File: src/rtl/fetch_pkg.sv
// Shared types for the fetch stage: run-control states, condition codes
// and the opcode that marks a condition (branch) instruction.
package fetch_pkg;

    typedef enum logic [1:0] {
        ST_IDLE = 2'd0,
        ST_RUN  = 2'd1,
        ST_HALT = 2'd2
    } fetch_state_t;

    // Condition codes evaluated against reg3 interpreted as signed 8-bit
    typedef enum logic [2:0] {
        CC_NEVER  = 3'b000,
        CC_EQ     = 3'b001,
        CC_LT     = 3'b010,
        CC_LE     = 3'b011,
        CC_ALWAYS = 3'b100,
        CC_NE     = 3'b101,
        CC_GE     = 3'b110,
        CC_GT     = 3'b111
    } cond_code_t;

    localparam logic [1:0] OP_COND = 2'b11;

endpackage

File: src/rtl/instruction_fetch_if.sv
// Bundle between the fetch stage and its surroundings: run control, program
// load port, register feedback and the instruction stream to Calculations.
interface instruction_fetch_if;
    import fetch_pkg::*;

    // Handshake: inst carries a real instruction exactly in cycles where
    // inst_valid is high; there is no ready, the consumer takes one per cycle.
    logic         start;
    logic         stop;
    logic         prog_we;
    logic [7:0]   prog_addr;
    logic [7:0]   prog_data;
    logic [7:0]   reg0;
    logic [7:0]   reg3;
    logic [7:0]   inst;
    logic         inst_valid;
    logic [7:0]   pc;
    logic         halted;
    fetch_state_t state;

    modport master (
        output start, stop, prog_we, prog_addr, prog_data, reg0, reg3,
        input  inst, inst_valid, pc, halted, state
    );

    modport slave (
        input  start, stop, prog_we, prog_addr, prog_data, reg0, reg3,
        output inst, inst_valid, pc, halted, state
    );

endinterface

File: src/rtl/condition_unit.sv
// Combinational branch-condition evaluator: decides whether a condition
// code holds for a signed 8-bit operand.
module condition_unit
    import fetch_pkg::*;
(
    input  logic [2:0] code,
    input  logic [7:0] value,
    output logic       take
);

    logic is_zero;
    logic is_neg;

    assign is_zero = (value == 8'h00);
    assign is_neg  = value[7];

    always_comb begin
        take = 1'b0;
        case (cond_code_t'(code))
            CC_NEVER:  take = 1'b0;
            CC_EQ:     take = is_zero;
            CC_LT:     take = is_neg;
            CC_LE:     take = is_neg | is_zero;
            CC_ALWAYS: take = 1'b1;
            CC_NE:     take = ~is_zero;
            CC_GE:     take = ~is_neg;
            CC_GT:     take = ~is_neg & ~is_zero;
            default:   take = 1'b0;
        endcase
    end

endmodule

File: src/rtl/instruction_fetch.sv
// Program store, program counter and run-control FSM feeding Calculations;
// condition instructions redirect the PC to reg0 with no delay slot.
module instruction_fetch
    import fetch_pkg::*;
#(
    parameter int DEPTH = 256
) (
    input logic                clk,
    input logic                rst,
    instruction_fetch_if.slave bus
);

    // DEPTH must stay 256: the 8-bit PC addresses the whole store and wraps.
    logic [7:0]   mem [DEPTH];
    fetch_state_t state;
    logic [7:0]   pc_q;
    logic [7:0]   fetched;
    logic         take;
    logic         jump;

    assign fetched = (state == ST_RUN) ? mem[pc_q] : 8'h00;

    condition_unit u_cond (
        .code  (fetched[2:0]),
        .value (bus.reg3),
        .take  (take)
    );

    assign jump = (fetched[7:6] == OP_COND) && take;

    // Store is deliberately not reset so a loaded program survives rst.
    always_ff @(posedge clk) begin
        if (rst && (state == ST_IDLE) && bus.prog_we) begin
            mem[bus.prog_addr] <= bus.prog_data;
        end
    end

    always_ff @(posedge clk) begin
        if (!rst) begin
            state <= ST_IDLE;
            pc_q  <= 8'h00;
        end else begin
            case (state)
                ST_IDLE: begin
                    if (bus.start) begin
                        state <= ST_RUN;
                        pc_q  <= 8'h00;
                    end
                end
                ST_RUN: begin
                    // stop outranks any jump or self-loop halt
                    if (bus.stop) begin
                        state <= ST_IDLE;
                    end else if (jump) begin
                        if (bus.reg0 == pc_q) begin
                            state <= ST_HALT;
                        end else begin
                            pc_q <= bus.reg0;
                        end
                    end else begin
                        pc_q <= pc_q + 8'd1;
                    end
                end
                ST_HALT: begin
                    if (bus.stop) begin
                        state <= ST_IDLE;
                    end
                end
                default: begin
                    state <= ST_IDLE;
                end
            endcase
        end
    end

    assign bus.inst       = fetched;
    assign bus.inst_valid = (state == ST_RUN);
    assign bus.pc         = pc_q;
    assign bus.halted     = (state == ST_HALT);
    assign bus.state      = state;

endmodule

File: src/flat_wrapper.sv
// flat-port wrapper written by rule: the top's interface ports become plain ports
module instruction_fetch_flat import fetch_pkg::*;
#(
    parameter int DEPTH = 256
)
  (clk, rst, bus_start, bus_stop, bus_prog_we, bus_prog_addr, bus_prog_data, bus_reg0, bus_reg3, bus_inst, bus_inst_valid, bus_pc, bus_halted, bus_state);
  instruction_fetch_if bus_i ();
  input logic clk;
  input logic rst;
  input wire logic [$bits(bus_i.start)-1:0] bus_start;
  input wire logic [$bits(bus_i.stop)-1:0] bus_stop;
  input wire logic [$bits(bus_i.prog_we)-1:0] bus_prog_we;
  input wire logic [$bits(bus_i.prog_addr)-1:0] bus_prog_addr;
  input wire logic [$bits(bus_i.prog_data)-1:0] bus_prog_data;
  input wire logic [$bits(bus_i.reg0)-1:0] bus_reg0;
  input wire logic [$bits(bus_i.reg3)-1:0] bus_reg3;
  output wire logic [$bits(bus_i.inst)-1:0] bus_inst;
  output wire logic [$bits(bus_i.inst_valid)-1:0] bus_inst_valid;
  output wire logic [$bits(bus_i.pc)-1:0] bus_pc;
  output wire logic [$bits(bus_i.halted)-1:0] bus_halted;
  output wire logic [$bits(bus_i.state)-1:0] bus_state;
  assign bus_i.start = bus_start;
  assign bus_i.stop = bus_stop;
  assign bus_i.prog_we = bus_prog_we;
  assign bus_i.prog_addr = bus_prog_addr;
  assign bus_i.prog_data = bus_prog_data;
  assign bus_i.reg0 = bus_reg0;
  assign bus_i.reg3 = bus_reg3;
  assign bus_inst = bus_i.inst;
  assign bus_inst_valid = bus_i.inst_valid;
  assign bus_pc = bus_i.pc;
  assign bus_halted = bus_i.halted;
  assign bus_state = bus_i.state;
  instruction_fetch #(.DEPTH(DEPTH)) u_core (.clk(clk), .rst(rst), .bus(bus_i));
endmodule
File: config.mk
export PLATFORM = ihp-sg13g2
export DESIGN_NAME = instruction_fetch_flat
export DESIGN_NICKNAME = d
export VERILOG_FILES = /design/src/rtl/fetch_pkg.sv /design/src/rtl/instruction_fetch_if.sv /design/src/rtl/condition_unit.sv /design/src/rtl/instruction_fetch.sv /design/src/flat_wrapper.sv
export SDC_FILE = /design/constraint.sdc
export NUM_CORES = 2
export LEC_CHECK = 0
export ABC_CLOCK_PERIOD_IN_PS = 3050
export BUFFER_PORTS_ARGS = -buffer_cell sg13g2_buf_4
export CAP_MARGIN = 20
export CORE_MARGIN = 25
export CORE_UTILIZATION = 45
export DETAILED_ROUTE_END_ITERATION = 7
export GPL_TIMING_DRIVEN = 0
export PLACE_DENSITY = 0.59
export SLEW_MARGIN = 20
export SYNTH_ARGS = -nofsm -noshare
export SYNTH_HDL_FRONTEND = slang
export SYNTH_SLANG_ARGS = --single-unit
File: constraint.sdc
create_clock -name clk -period 3.05 [get_ports clk]
set_input_delay 0.61 -clock clk [delete_from_list [all_inputs] [get_ports clk]]
set_output_delay 0.61 -clock clk [all_outputs]
set_load 0.05 [all_outputs]
File: ihp-sg13g2_excerpts/config.mk
# Some lines of ihp-sg13g2/config.mk
# The design's config.mk overrides what is set with ?=.
export DONT_USE_CELLS += \
sg13g2_lgcp_1 \
sg13g2_sighold \
sg13g2_slgcp_1 \
sg13g2_dfrbp_2
export IO_PLACER_V ?= Metal2
export IO_PLACER_H ?= Metal3
export CORE_MARGIN ?= 17.5
export PLACE_DENSITY ?= 0.65
export MIN_ROUTING_LAYER    ?= Metal2
export MAX_ROUTING_LAYER    ?= Metal5
File: ihp-sg13g2_excerpts/tech.lef
# Some lines of ihp-sg13g2/lef/sg13g2_tech.lef
LAYER Metal1
  TYPE ROUTING ;
  DIRECTION HORIZONTAL ;
  PITCH 0.42 ;
  WIDTH 0.16 ;
END Metal1
LAYER Metal2
  TYPE ROUTING ;
  DIRECTION VERTICAL ;
  PITCH 0.48 ;
  WIDTH 0.20 ;
END Metal2
LAYER Metal3
  TYPE ROUTING ;
  DIRECTION HORIZONTAL ;
  PITCH 0.42 ;
  WIDTH 0.20 ;
END Metal3
LAYER Metal4
  TYPE ROUTING ;
  DIRECTION VERTICAL ;
  PITCH 0.48 ;
  WIDTH 0.20 ;
END Metal4
LAYER Metal5
  TYPE ROUTING ;
  DIRECTION HORIZONTAL ;
  PITCH 0.42 ;
  WIDTH 0.20 ;
END Metal5
# Some lines of ihp-sg13g2/lef/sg13g2_stdcell.lef
SITE CoreSite
  CLASS CORE ;
  SIZE 0.48 BY 3.78 ;
END CoreSite
File: ihp-sg13g2_excerpts/setRC.tcl
# Some lines of ihp-sg13g2/setRC.tcl
# kohm/um and pF/um, for estimates until the routed wires are extracted.
set_layer_rc -layer Metal2 -resistance 2.53519E-03 -capacitance 1.69121E-04
set_layer_rc -layer Metal3 -resistance 1.54329E-03 -capacitance 1.82832E-04
set_layer_rc -layer Metal4 -resistance 6.31424E-04 -capacitance 1.66454E-04
set_layer_rc -layer Metal5 -resistance 6.84051E-04 -capacitance 8.57431E-05
set_wire_rc -signal -resistance 2.07259E-03 -capacitance 1.73072E-04
set_wire_rc -clock -resistance 2.48603E-03 -capacitance 1.44812E-04
File: ihp-sg13g2_excerpts/cells.lib
/* Parts of the Liberty data used for synthesis and timing (excerpt, values as in the source). It
   holds, for a selection of cell families, the type with the most instances after synthesis. It
   also covers part of the worst setup path after layout. Delay tables are given for some arcs of
   that path, cut to the rows and columns near its slews and loads. Where several tables fit an
   arc's edges, the slowest sets its delay; tables that set no delay on this path are left out.
   Other cells, attributes and tables are omitted. */
/* ihp-sg13g2/lib/sg13g2_stdcell_typ_1p20V_25C.lib */
library (sg13g2_stdcell_typ_1p20V_25C) {
  delay_model : table_lookup;
  capacitive_load_unit (1,pf);
  leakage_power_unit : "1pW";
  time_unit : "1ns";
  voltage_unit : "1V";
  nom_temperature : 25;
  nom_voltage : 1.2;
  operating_conditions (sg13g2_stdcell_typ_1p20V_25C) {
    process : 1;
    temperature : 25;
    voltage : 1.2;
  }
  lu_table_template (TIMING_DELAY_7x7ds1) {
    variable_1 : input_net_transition;
    variable_2 : total_output_net_capacitance;
  }
  cell (sg13g2_a21oi_1) {
    area : 9.072;
    pin (Y) {
      direction : "output";
      function : "!((A1*A2)+B1)";
      max_capacitance : 0.3;
      timing () {
        related_pin : "A1";
        timing_sense : negative_unate;
        timing_type : combinational;
        cell_fall (TIMING_DELAY_7x7ds1) {
          index_1 ("0.174, 0.3294");
          index_2 ("0.001, 0.0234");
          values ( \
            "0.0868663, 0.213236", \
            "0.112125, 0.271752" \
          );
        }
      }
    }
    pin (A1) {
      direction : "input";
      capacitance : 0.00301392;
      rise_capacitance : 0.00298592;
      fall_capacitance : 0.00304192;
    }
    pin (A2) {
      direction : "input";
      capacitance : 0.00304949;
      rise_capacitance : 0.00309582;
      fall_capacitance : 0.00300316;
    }
    pin (B1) {
      direction : "input";
      capacitance : 0.00287829;
      rise_capacitance : 0.0029488;
      fall_capacitance : 0.00280779;
    }
  }
  cell (sg13g2_buf_1) {
    area : 7.2576;
    cell_leakage_power : 110.317;
    pin (X) {
      direction : "output";
      function : "A";
      max_capacitance : 0.3;
    }
    pin (A) {
      direction : "input";
      capacitance : 0.00226339;
      rise_capacitance : 0.00229273;
      fall_capacitance : 0.00223405;
    }
  }
  cell (sg13g2_buf_8) {
    area : 23.5872;
    pin (X) {
      direction : "output";
      function : "A";
      max_capacitance : 2.4;
      timing () {
        related_pin : "A";
        timing_sense : positive_unate;
        timing_type : combinational;
        cell_rise (TIMING_DELAY_7x7ds1) {
          index_1 ("0.0186, 0.0966, 0.174, 0.3294, 0.6408");
          index_2 ("0.001, 0.1872, 0.312, 0.5184");
          values ( \
            "0.0558704, 0.128711, 0.172578, 0.244419", \
            "0.0936785, 0.167695, 0.211413, 0.283443", \
            "0.118276, 0.194256, 0.23788, 0.309986", \
            "0.153844, 0.234287, 0.277558, 0.348997", \
            "0.202884, 0.292883, 0.335451, 0.406911" \
          );
        }
      }
    }
    pin (A) {
      direction : "input";
      capacitance : 0.00856578;
      rise_capacitance : 0.00870885;
      fall_capacitance : 0.00842272;
    }
  }
  cell (sg13g2_dfrbpq_1) {
    area : 48.9888;
    cell_leakage_power : 510.516;
    pin (Q) {
      direction : "output";
      function : "IQ";
      max_capacitance : 0.3;
      timing () {
        related_pin : "CLK";
        timing_sense : non_unate;
        timing_type : rising_edge;
        cell_rise (TIMING_DELAY_7x7ds1) {
          index_1 ("0.0186, 0.0966, 0.174");
          index_2 ("0.001, 0.0234, 0.039");
          values ( \
            "0.156312, 0.221556, 0.264872", \
            "0.193883, 0.259702, 0.303134", \
            "0.219552, 0.28525, 0.328671" \
          );
        }
      }
    }
    pin (CLK) {
      direction : "input";
      capacitance : 0.00276968;
      rise_capacitance : 0.00296935;
      fall_capacitance : 0.00253673;
    }
    pin (D) {
      direction : "input";
      capacitance : 0.00141962;
      rise_capacitance : 0.00140953;
      fall_capacitance : 0.00142972;
    }
    pin (RESET_B) {
      direction : "input";
      capacitance : 0.00508666;
      rise_capacitance : 0.00509659;
      fall_capacitance : 0.00507838;
    }
    ff (IQ,IQN) {
      clear : "RESET_B'";
      clocked_on : "CLK";
      next_state : "D";
    }
  }
  cell (sg13g2_mux2_1) {
    area : 18.144;
    cell_leakage_power : 246.339;
    pin (X) {
      direction : "output";
      function : "(!S*A0)+(S*A1)";
      max_capacitance : 0.3;
    }
    pin (A0) {
      direction : "input";
      capacitance : 0.00278055;
      rise_capacitance : 0.00282301;
      fall_capacitance : 0.00273808;
    }
    pin (A1) {
      direction : "input";
      capacitance : 0.00288461;
      rise_capacitance : 0.0029269;
      fall_capacitance : 0.00284232;
    }
    pin (S) {
      direction : "input";
      capacitance : 0.00505031;
      rise_capacitance : 0.00509659;
      fall_capacitance : 0.00500403;
    }
  }
  cell (sg13g2_mux4_1) {
    area : 38.1024;
    pin (X) {
      direction : "output";
      function : "(A0*(!S0*!S1))+(A1*(S0*!S1))+(A2*(!S0*S1))+(A3*(S0*S1))";
      max_capacitance : 0.3;
      timing () {
        related_pin : "S1";
        timing_sense : positive_unate;
        timing_type : combinational;
        when : "(!A1 * A3 * S0)";
        cell_rise (TIMING_DELAY_7x7ds1) {
          index_1 ("0.0966, 0.174");
          index_2 ("0.001, 0.0234");
          values ( \
            "0.103251, 0.183296", \
            "0.123719, 0.20492" \
          );
        }
      }
    }
    pin (A0) {
      direction : "input";
      capacitance : 0.0027824;
      rise_capacitance : 0.00282588;
      fall_capacitance : 0.00273892;
    }
    pin (A1) {
      direction : "input";
      capacitance : 0.00275974;
      rise_capacitance : 0.00280055;
      fall_capacitance : 0.00271894;
    }
    pin (A2) {
      direction : "input";
      capacitance : 0.00278105;
      rise_capacitance : 0.0028228;
      fall_capacitance : 0.0027393;
    }
    pin (A3) {
      direction : "input";
      capacitance : 0.00284281;
      rise_capacitance : 0.00288339;
      fall_capacitance : 0.00280222;
    }
    pin (S0) {
      direction : "input";
      capacitance : 0.00824878;
      rise_capacitance : 0.00983066;
      fall_capacitance : 0.0066669;
    }
    pin (S1) {
      direction : "input";
      capacitance : 0.00501805;
      rise_capacitance : 0.0050733;
      fall_capacitance : 0.0049628;
    }
  }
  cell (sg13g2_nand2_1) {
    area : 7.2576;
    cell_leakage_power : 81.2456;
    pin (Y) {
      direction : "output";
      function : "!(A*B)";
      max_capacitance : 0.3;
    }
    pin (A) {
      direction : "input";
      capacitance : 0.00288593;
      rise_capacitance : 0.00292764;
      fall_capacitance : 0.00284422;
    }
    pin (B) {
      direction : "input";
      capacitance : 0.00297812;
      rise_capacitance : 0.00309603;
      fall_capacitance : 0.0028602;
    }
  }
  cell (sg13g2_o21ai_1) {
    area : 9.072;
    pin (Y) {
      direction : "output";
      function : "!((A1+A2)*B1)";
      max_capacitance : 0.3;
      timing () {
        related_pin : "B1";
        timing_sense : negative_unate;
        timing_type : combinational;
        when : "(!A1 * A2)";
        cell_rise (TIMING_DELAY_7x7ds1) {
          index_1 ("0.0186, 0.0966");
          index_2 ("0.0234, 0.039, 0.0648");
          values ( \
            "0.103863, 0.156151, 0.242507", \
            "0.147256, 0.200681, 0.287231" \
          );
        }
      }
    }
    pin (A1) {
      direction : "input";
      capacitance : 0.00337155;
      rise_capacitance : 0.00346418;
      fall_capacitance : 0.00327892;
    }
    pin (A2) {
      direction : "input";
      capacitance : 0.0033406;
      rise_capacitance : 0.00352754;
      fall_capacitance : 0.00315366;
    }
    pin (B1) {
      direction : "input";
      capacitance : 0.00320963;
      rise_capacitance : 0.00329962;
      fall_capacitance : 0.00311964;
    }
  }
}
# [Use of the excerpt's cells after synthesis]
[synth_cells_by_type] cell="mux2_1" count=2164 total_area_um2=39263.6
[synth_cells_by_type] cell="dfrbpq_1" count=2066 total_area_um2=101210.9
[synth_cells_by_type] cell="mux4_1" count=557 total_area_um2=21223.0
[synth_cells_by_type] cell="buf_1" count=485 total_area_um2=3519.9
[synth_cells_by_type] cell="nand2_1" count=234 total_area_um2=1698.3
[synth_cells_by_type] cell="buf_8" count=65 total_area_um2=1533.2
[synth_cells_by_type] cell="o21ai_1" count=55 total_area_um2=499.0
[synth_cells_by_type] cell="a21oi_1" count=39 total_area_um2=353.8
[synth_cells_by_type] cell="other types (33)" count=809 total_area_um2=9000.4
[synth_cells_by_type] cell="total" count=6474 total_area_um2=178302.1

# [Cell delays on the worst setup path of the routed design]
# With extracted wires. A load is pins plus wire; the timer also models wire resistance, so a delay can differ from the table's value at that load.
[layout_path_start] path_type="reg-to-output" launch_clock_arrival_ns=0.4767
[layout_path_arcs] cell="dfrbpq_1" arc="CLK to Q" edge_in_out="rise to rise" input_wire_delay_ns=0.0000 in_slew_ns=0.0241 fanout=1 output_load_pF=0.0118 cell_delay_ns=0.1903
[layout_path_arcs] cell="buf_8" arc="A to X" edge_in_out="rise to rise" input_wire_delay_ns=0.0001 in_slew_ns=0.0568 fanout=3 output_load_pF=0.0589 cell_delay_ns=0.0956
[layout_path_arcs] cell="buf_8" arc="A to X" edge_in_out="rise to rise" input_wire_delay_ns=0.0040 in_slew_ns=0.0430 fanout=3 output_load_pF=0.0354 cell_delay_ns=0.0811
[layout_path_arcs] cell="buf_8" arc="A to X" edge_in_out="rise to rise" input_wire_delay_ns=0.0001 in_slew_ns=0.0310 fanout=8 output_load_pF=0.0971 cell_delay_ns=0.0981
[layout_path_arcs] cell="buf_8" arc="A to X" edge_in_out="rise to rise" input_wire_delay_ns=0.0033 in_slew_ns=0.0605 fanout=3 output_load_pF=0.1025 cell_delay_ns=0.1123
[layout_path_arcs] cell="buf_2" arc="A to X" edge_in_out="rise to rise" input_wire_delay_ns=0.0005 in_slew_ns=0.0641 fanout=2 output_load_pF=0.0329 cell_delay_ns=0.1269
[layout_path_arcs] cell="buf_16" arc="A to X" edge_in_out="rise to rise" input_wire_delay_ns=0.0004 in_slew_ns=0.0767 fanout=7 output_load_pF=0.2359 cell_delay_ns=0.1174
[layout_path_arcs] cell="buf_16" arc="A to X" edge_in_out="rise to rise" input_wire_delay_ns=0.0237 in_slew_ns=0.0873 fanout=2 output_load_pF=0.0266 cell_delay_ns=0.0942
[layout_path_arcs] cell="buf_8" arc="A to X" edge_in_out="rise to rise" input_wire_delay_ns=0.0007 in_slew_ns=0.0237 fanout=8 output_load_pF=0.1396 cell_delay_ns=0.1090
[layout_path_arcs] cell="buf_8" arc="A to X" edge_in_out="rise to rise" input_wire_delay_ns=0.0011 in_slew_ns=0.0817 fanout=3 output_load_pF=0.0782 cell_delay_ns=0.1161
[layout_path_arcs] cell="buf_8" arc="A to X" edge_in_out="rise to rise" input_wire_delay_ns=0.0013 in_slew_ns=0.0524 fanout=8 output_load_pF=0.1585 cell_delay_ns=0.1294
[layout_path_arcs] cell="buf_8" arc="A to X" edge_in_out="rise to rise" input_wire_delay_ns=0.0029 in_slew_ns=0.0921 fanout=3 output_load_pF=0.0975 cell_delay_ns=0.1264
[layout_path_arcs] cell="buf_16" arc="A to X" edge_in_out="rise to rise" input_wire_delay_ns=0.0017 in_slew_ns=0.0626 fanout=8 output_load_pF=0.2201 cell_delay_ns=0.1136
[layout_path_arcs] cell="buf_8" arc="A to X" edge_in_out="rise to rise" input_wire_delay_ns=0.0002 in_slew_ns=0.0691 fanout=3 output_load_pF=0.1110 cell_delay_ns=0.1185
[layout_path_arcs] cell="buf_8" arc="A to X" edge_in_out="rise to rise" input_wire_delay_ns=0.0011 in_slew_ns=0.0688 fanout=5 output_load_pF=0.0883 cell_delay_ns=0.1124
[layout_path_arcs] cell="buf_8" arc="A to X" edge_in_out="rise to rise" input_wire_delay_ns=0.0002 in_slew_ns=0.0569 fanout=4 output_load_pF=0.2016 cell_delay_ns=0.1263
[layout_path_arcs] cell="mux4_1" arc="S1 to X" edge_in_out="rise to rise" input_wire_delay_ns=0.0323 in_slew_ns=0.1254 fanout=1 output_load_pF=0.0140 cell_delay_ns=0.1574
[layout_path_arcs] cell="nand2_2" arc="B to Y" edge_in_out="rise to fall" input_wire_delay_ns=0.0004 in_slew_ns=0.0777 fanout=1 output_load_pF=0.0043 cell_delay_ns=0.0594
[layout_path_arcs] cell="o21ai_1" arc="B1 to Y" edge_in_out="fall to rise" input_wire_delay_ns=0.0000 in_slew_ns=0.0396 fanout=1 output_load_pF=0.0327 cell_delay_ns=0.1463
[layout_path_arcs] cell="o21ai_1" arc="A2 to Y" edge_in_out="rise to fall" input_wire_delay_ns=0.0016 in_slew_ns=0.3447 fanout=1 output_load_pF=0.0461 cell_delay_ns=0.3552
[layout_path_arcs] cell="o21ai_1" arc="A2 to Y" edge_in_out="fall to rise" input_wire_delay_ns=0.0029 in_slew_ns=0.3065 fanout=1 output_load_pF=0.0194 cell_delay_ns=0.3048
[layout_path_arcs] cell="a21oi_1" arc="A1 to Y" edge_in_out="rise to fall" input_wire_delay_ns=0.0004 in_slew_ns=0.2584 fanout=1 output_load_pF=0.0069 cell_delay_ns=0.1386
[layout_path_arcs] cell="nor2_2" arc="B to Y" edge_in_out="fall to rise" input_wire_delay_ns=0.0000 in_slew_ns=0.0964 fanout=1 output_load_pF=0.0506 cell_delay_ns=0.2116
[layout_path_arcs] cell="buf_8" arc="A to X" edge_in_out="rise to rise" input_wire_delay_ns=0.0044 in_slew_ns=0.2300 fanout=1 output_load_pF=0.0532 cell_delay_ns=0.1526
[layout_path_end] arrival_ns=3.9544 t_required_ns=2.4400 path_slack_ns=-1.5144

==> run summary <==
The worst flop-to-flop path endpoint is u_core.bus.pc[5]$_SDFFE_PN0P_. The total clock sinks came out at 2,066. The static power due to leakage is 12,600 nW.

The number of buffer and inverter instances along the worst setup path came out at 16. The number of antenna violations at the first check in global routing was 33. The remaining antenna violation count came out at 0. The clock network latency to the later pin of the worst-skew pair came out at 0.48 ns. The design received a total of 0 well taps at floorplan.

The die boundary width is approximately 680 um. The max-fanout violation count came out at 1. The data required time at the worst endpoint is about 2.4 ns. The synthesized area per cell is 27.5 um^2.

The violation count after the first detailed-route iteration came out at 6,666. The slew at the pin closest to its max-slew limit came out at 0.906 ns. The pin count of the biggest net entering global routing is 17.

In this run the most critical hold path is launched from u_core.mem[214][3]$_DFFE_PP_. VDD sags by at most 11,800 uV. The data arrival time of the critical path came out at a little under 4 ns.

The floorplan die area is 0.462 mm^2. The post-route fraction of the period consumed by the critical path is 150%. The cell that appears most often on the critical path is sg13g2_buf_8. The via density per instance is 6.91. Measured on the finished design, the core utilization comes to 55.9%.

The first-pass GRT wire length is 790 mm. The number of vias after detailed routing came out at roughly 66,000. The area of the placeable core came out at 0.395 mm^2. The site row count came out at 166.

In the layout the commonest cells are 2,155 x sg13g2_mux2_1, 2,066 x sg13g2_tiehi, 2,063 x sg13g2_dfrbpq_1. Across all register-to-register paths, the minimum setup slack is -0.88 ns. The placer congestion estimate came out at about 0.56.

The count of max-cap constraint violations is 0. The normalized max-slew margin is between 60% and 70%. By startpoint and endpoint, the worst setup path is classified as flop to output port. TritonCTS built the clock tree. The register bit total from synthesis came out at 2,066. The final number of hold-violating endpoints came to 0. The total congestion overflow came out at 0. The checks that failed: fanout limit, setup timing. In this run the worst path has a maximum fanout of 8. The H-tree was split into 6 levels. The delay of the slowest cell on the worst path is about 0.36 ns. The number of buffers created by CTS is 340.

The post-route minimum period is 4.56 ns. 57 I/O pins were placed. Clock-pin slew was measured on the worst setup and hold paths at approximately 0.02 ns. For this run, the number of Yosys warnings is 1. The number of iterations in the first detailed-routing pass is 5. The starting density of the core is 45.2%.

The number of cells on the worst reg-to-reg path is 25. The number of distinct library cell variants in the gate-level netlist after synthesis came out at approximately 40. Leaving out fill and tap cells, the most frequent cell in the layout is sg13g2_mux2_1.

The largest individual stage delay along the critical path comes from the cell sg13g2_o21ai_1. Setup violations remaining at the end of the flow were counted as 26. In this design, the largest share of critical-path delay is due to buffers and inverters. Synthesis handed over a netlist of 6,474 instances. The final HPWL from detailed placement is 495 mm. The area of the mapped netlist is 0.178 mm^2. For this run, the leading register cell type out of synthesis is sg13g2_dfrbpq_1. The area growth from synthesis to layout is 23.7%.

The height of the die is ~680 um. The average routed wire per standard cell is ~66 um. Clock skew on the completed layout was measured at roughly 0.023 ns.

The critical path ends at bus_inst[5]. The tree is rooted in a sg13g2_buf_16. The maximum clock frequency came out at 219 MHz.

The number of pins exceeding their max-slew limit in the final report came out at 0. The buffer levels on the longest clock path came out at 4. The number of global-route vias before repair came out at between 60,000 and 70,000. After detailed routing, the number of remaining DRC violations is 0.

The total routing resource utilization after global routing came out at 16.9%. The share of synthesized area occupied by flip-flops and latches came out at 56.8%. Traced cell by cell, the critical path runs through buf_8, buf_8, buf_8, buf_8, buf_2, buf_16, buf_16, buf_8, buf_8, buf_8, buf_8, buf_16, buf_8, buf_8, buf_8, mux4_1, nand2_2, o21ai_1, o21ai_1, o21ai_1, a21oi_1, nor2_2, buf_8.

The post-layout total power is 65.8 mW. STA classifies the critical path endpoint as an output port. The cell depth of the worst setup path came out at 23. The run finished, with violations left. The layout net count is 9,551.

The power density over cell area is 298 mW/mm^2. The total of buffers placed on input and output ports came out at 40. The detailed-route wire length is 625 mm.

In the post-route analysis, the smallest setup slack over all paths is -1.51 ns. The critical path startpoint category is a flop. The type of the worst min-delay path is flop to flop.

The layout cell share with drive strength beyond 1 is 11.0%. Setup repair after global routing could not meet its margin everywhere.
## area by class of cell
type                            count  area [um^2]
Fill cell                       19262       174000
Sequential cell                  2066       101000
Multi-Input combinational cell   3585        68300
Clock buffer                      350        15900
Tie cell                         2066        15000
Buffer                            800        10200
Timing Repair Buffer              635         9790
Inverter                           20          131
Antenna cell                        2         10.9
## through the flow
stage               cells  cell area [um^2]  setup WS [ns]  setup TNS [ns]  hold slack [ns]
global placement     8579            194000          -2.47          -25.24            0.307
finish               9524            221000          -1.51          -23.95            0.314
CTS                  9506            220000          -1.90          -20.55            0.188
global route         9523            221000          -1.94          -29.10            0.195
floorplan            8539            193000          0.357               0            0.297
detailed placement   9043            198000          -6.24          -99.71            0.307
## per-layer routing
layer / routed length, um / vias to the layer above / share of wire (%) / global-route usage (%)
Metal5: 9390 / - / 1.5 / 0.728
Metal4: 52600 / 301 / 8.4 / 3.27
Metal3: 289000 / 3152 / 46 / 28.7
Metal2: 274000 / 32460 / 44 / 35.7
Metal1: - / 29942 / - / -
## report_power, final
part | total [mW] | switching (mW) | internal, mW
logic | 2.40 | 1.51 | 0.896
registers | 37.7 | 0.216 | 37.5
clock network | 25.6 | 8.91 | 16.7
## worst reg2reg max path: cells and delay by family, from the launching register on
kind | cells | stage delay, ns
buffers and inverters | 14 | 1.56
flip-flops | 1 | 0.20
AO/OA/AOI/OAI | 3 | 0.77
AND/OR/NAND/NOR | 5 | 0.70
multiplexers | 3 | 0.57
## synth_stat cells, drive strengths merged (32+ instances only)
master | count | area share [%]
a21oi | 41 | 0.21
and2 | 38 | 0.19
buf | 802 | 5.0
dfrbpq | 2066 | 57
mux2 | 2164 | 22
mux4 | 557 | 12
nand2 | 237 | 0.97
nand2b | 49 | 0.26
nor2 | 179 | 0.73
nor3 | 54 | 0.28
nor4 | 32 | 0.20
o21ai | 55 | 0.28
## worst min-delay path by stage
stage / end / slack, ns / cells after the start
after detailed placement: u_core.mem[251][0]$_DFFE_PP_ / 0.31 / 1
after global placement: u_core.mem[181][0]$_DFFE_PP_ / 0.31 / 1
after global routing: u_core.bus.state[1]$_SDFFE_PN0P_ / 0.20 / 4
final: u_core.mem[214][3]$_DFFE_PP_ / 0.31 / 1
after CTS: u_core.bus.state[1]$_SDFFE_PN0P_ / 0.19 / 4
after floorplan: u_core.mem[27][1]$_DFFE_PP_ / 0.30 / 1
## what timing repair did
| action | 4_1_cts | 5_1_grt |
|---|---|---|
| setup buffers | 116 | 16 |
| hold buffers | 0 | 0 |
| pin swaps | 49 | 18 |
| gates resized for setup | 662 | 20 |
| endpoints found under the setup margin | 26 | 53 |
| endpoints found under the hold margin | 0 | 0 |
## sequential cells by signal, indices dropped and copies added, names as in the netlist, named ones only
name / count
u_core.bus.state: 2
u_core.bus.pc: 8
u_core.mem: 2048
## logic make-up (layout without fill, tap and decap cells)
logic type	count (synthesis)	count (layout)	share of synthesized area, %
mux	2721	2721	33.9
flops	2066	2066	56.8
buf+inv	822	1805	5.02
simple gates	700	700	3.29
compound gates	150	150	0.880
xor+xnor	14	14	0.114
other cells	1	2068	0.00407
Power figures use the tool's default switching activity.
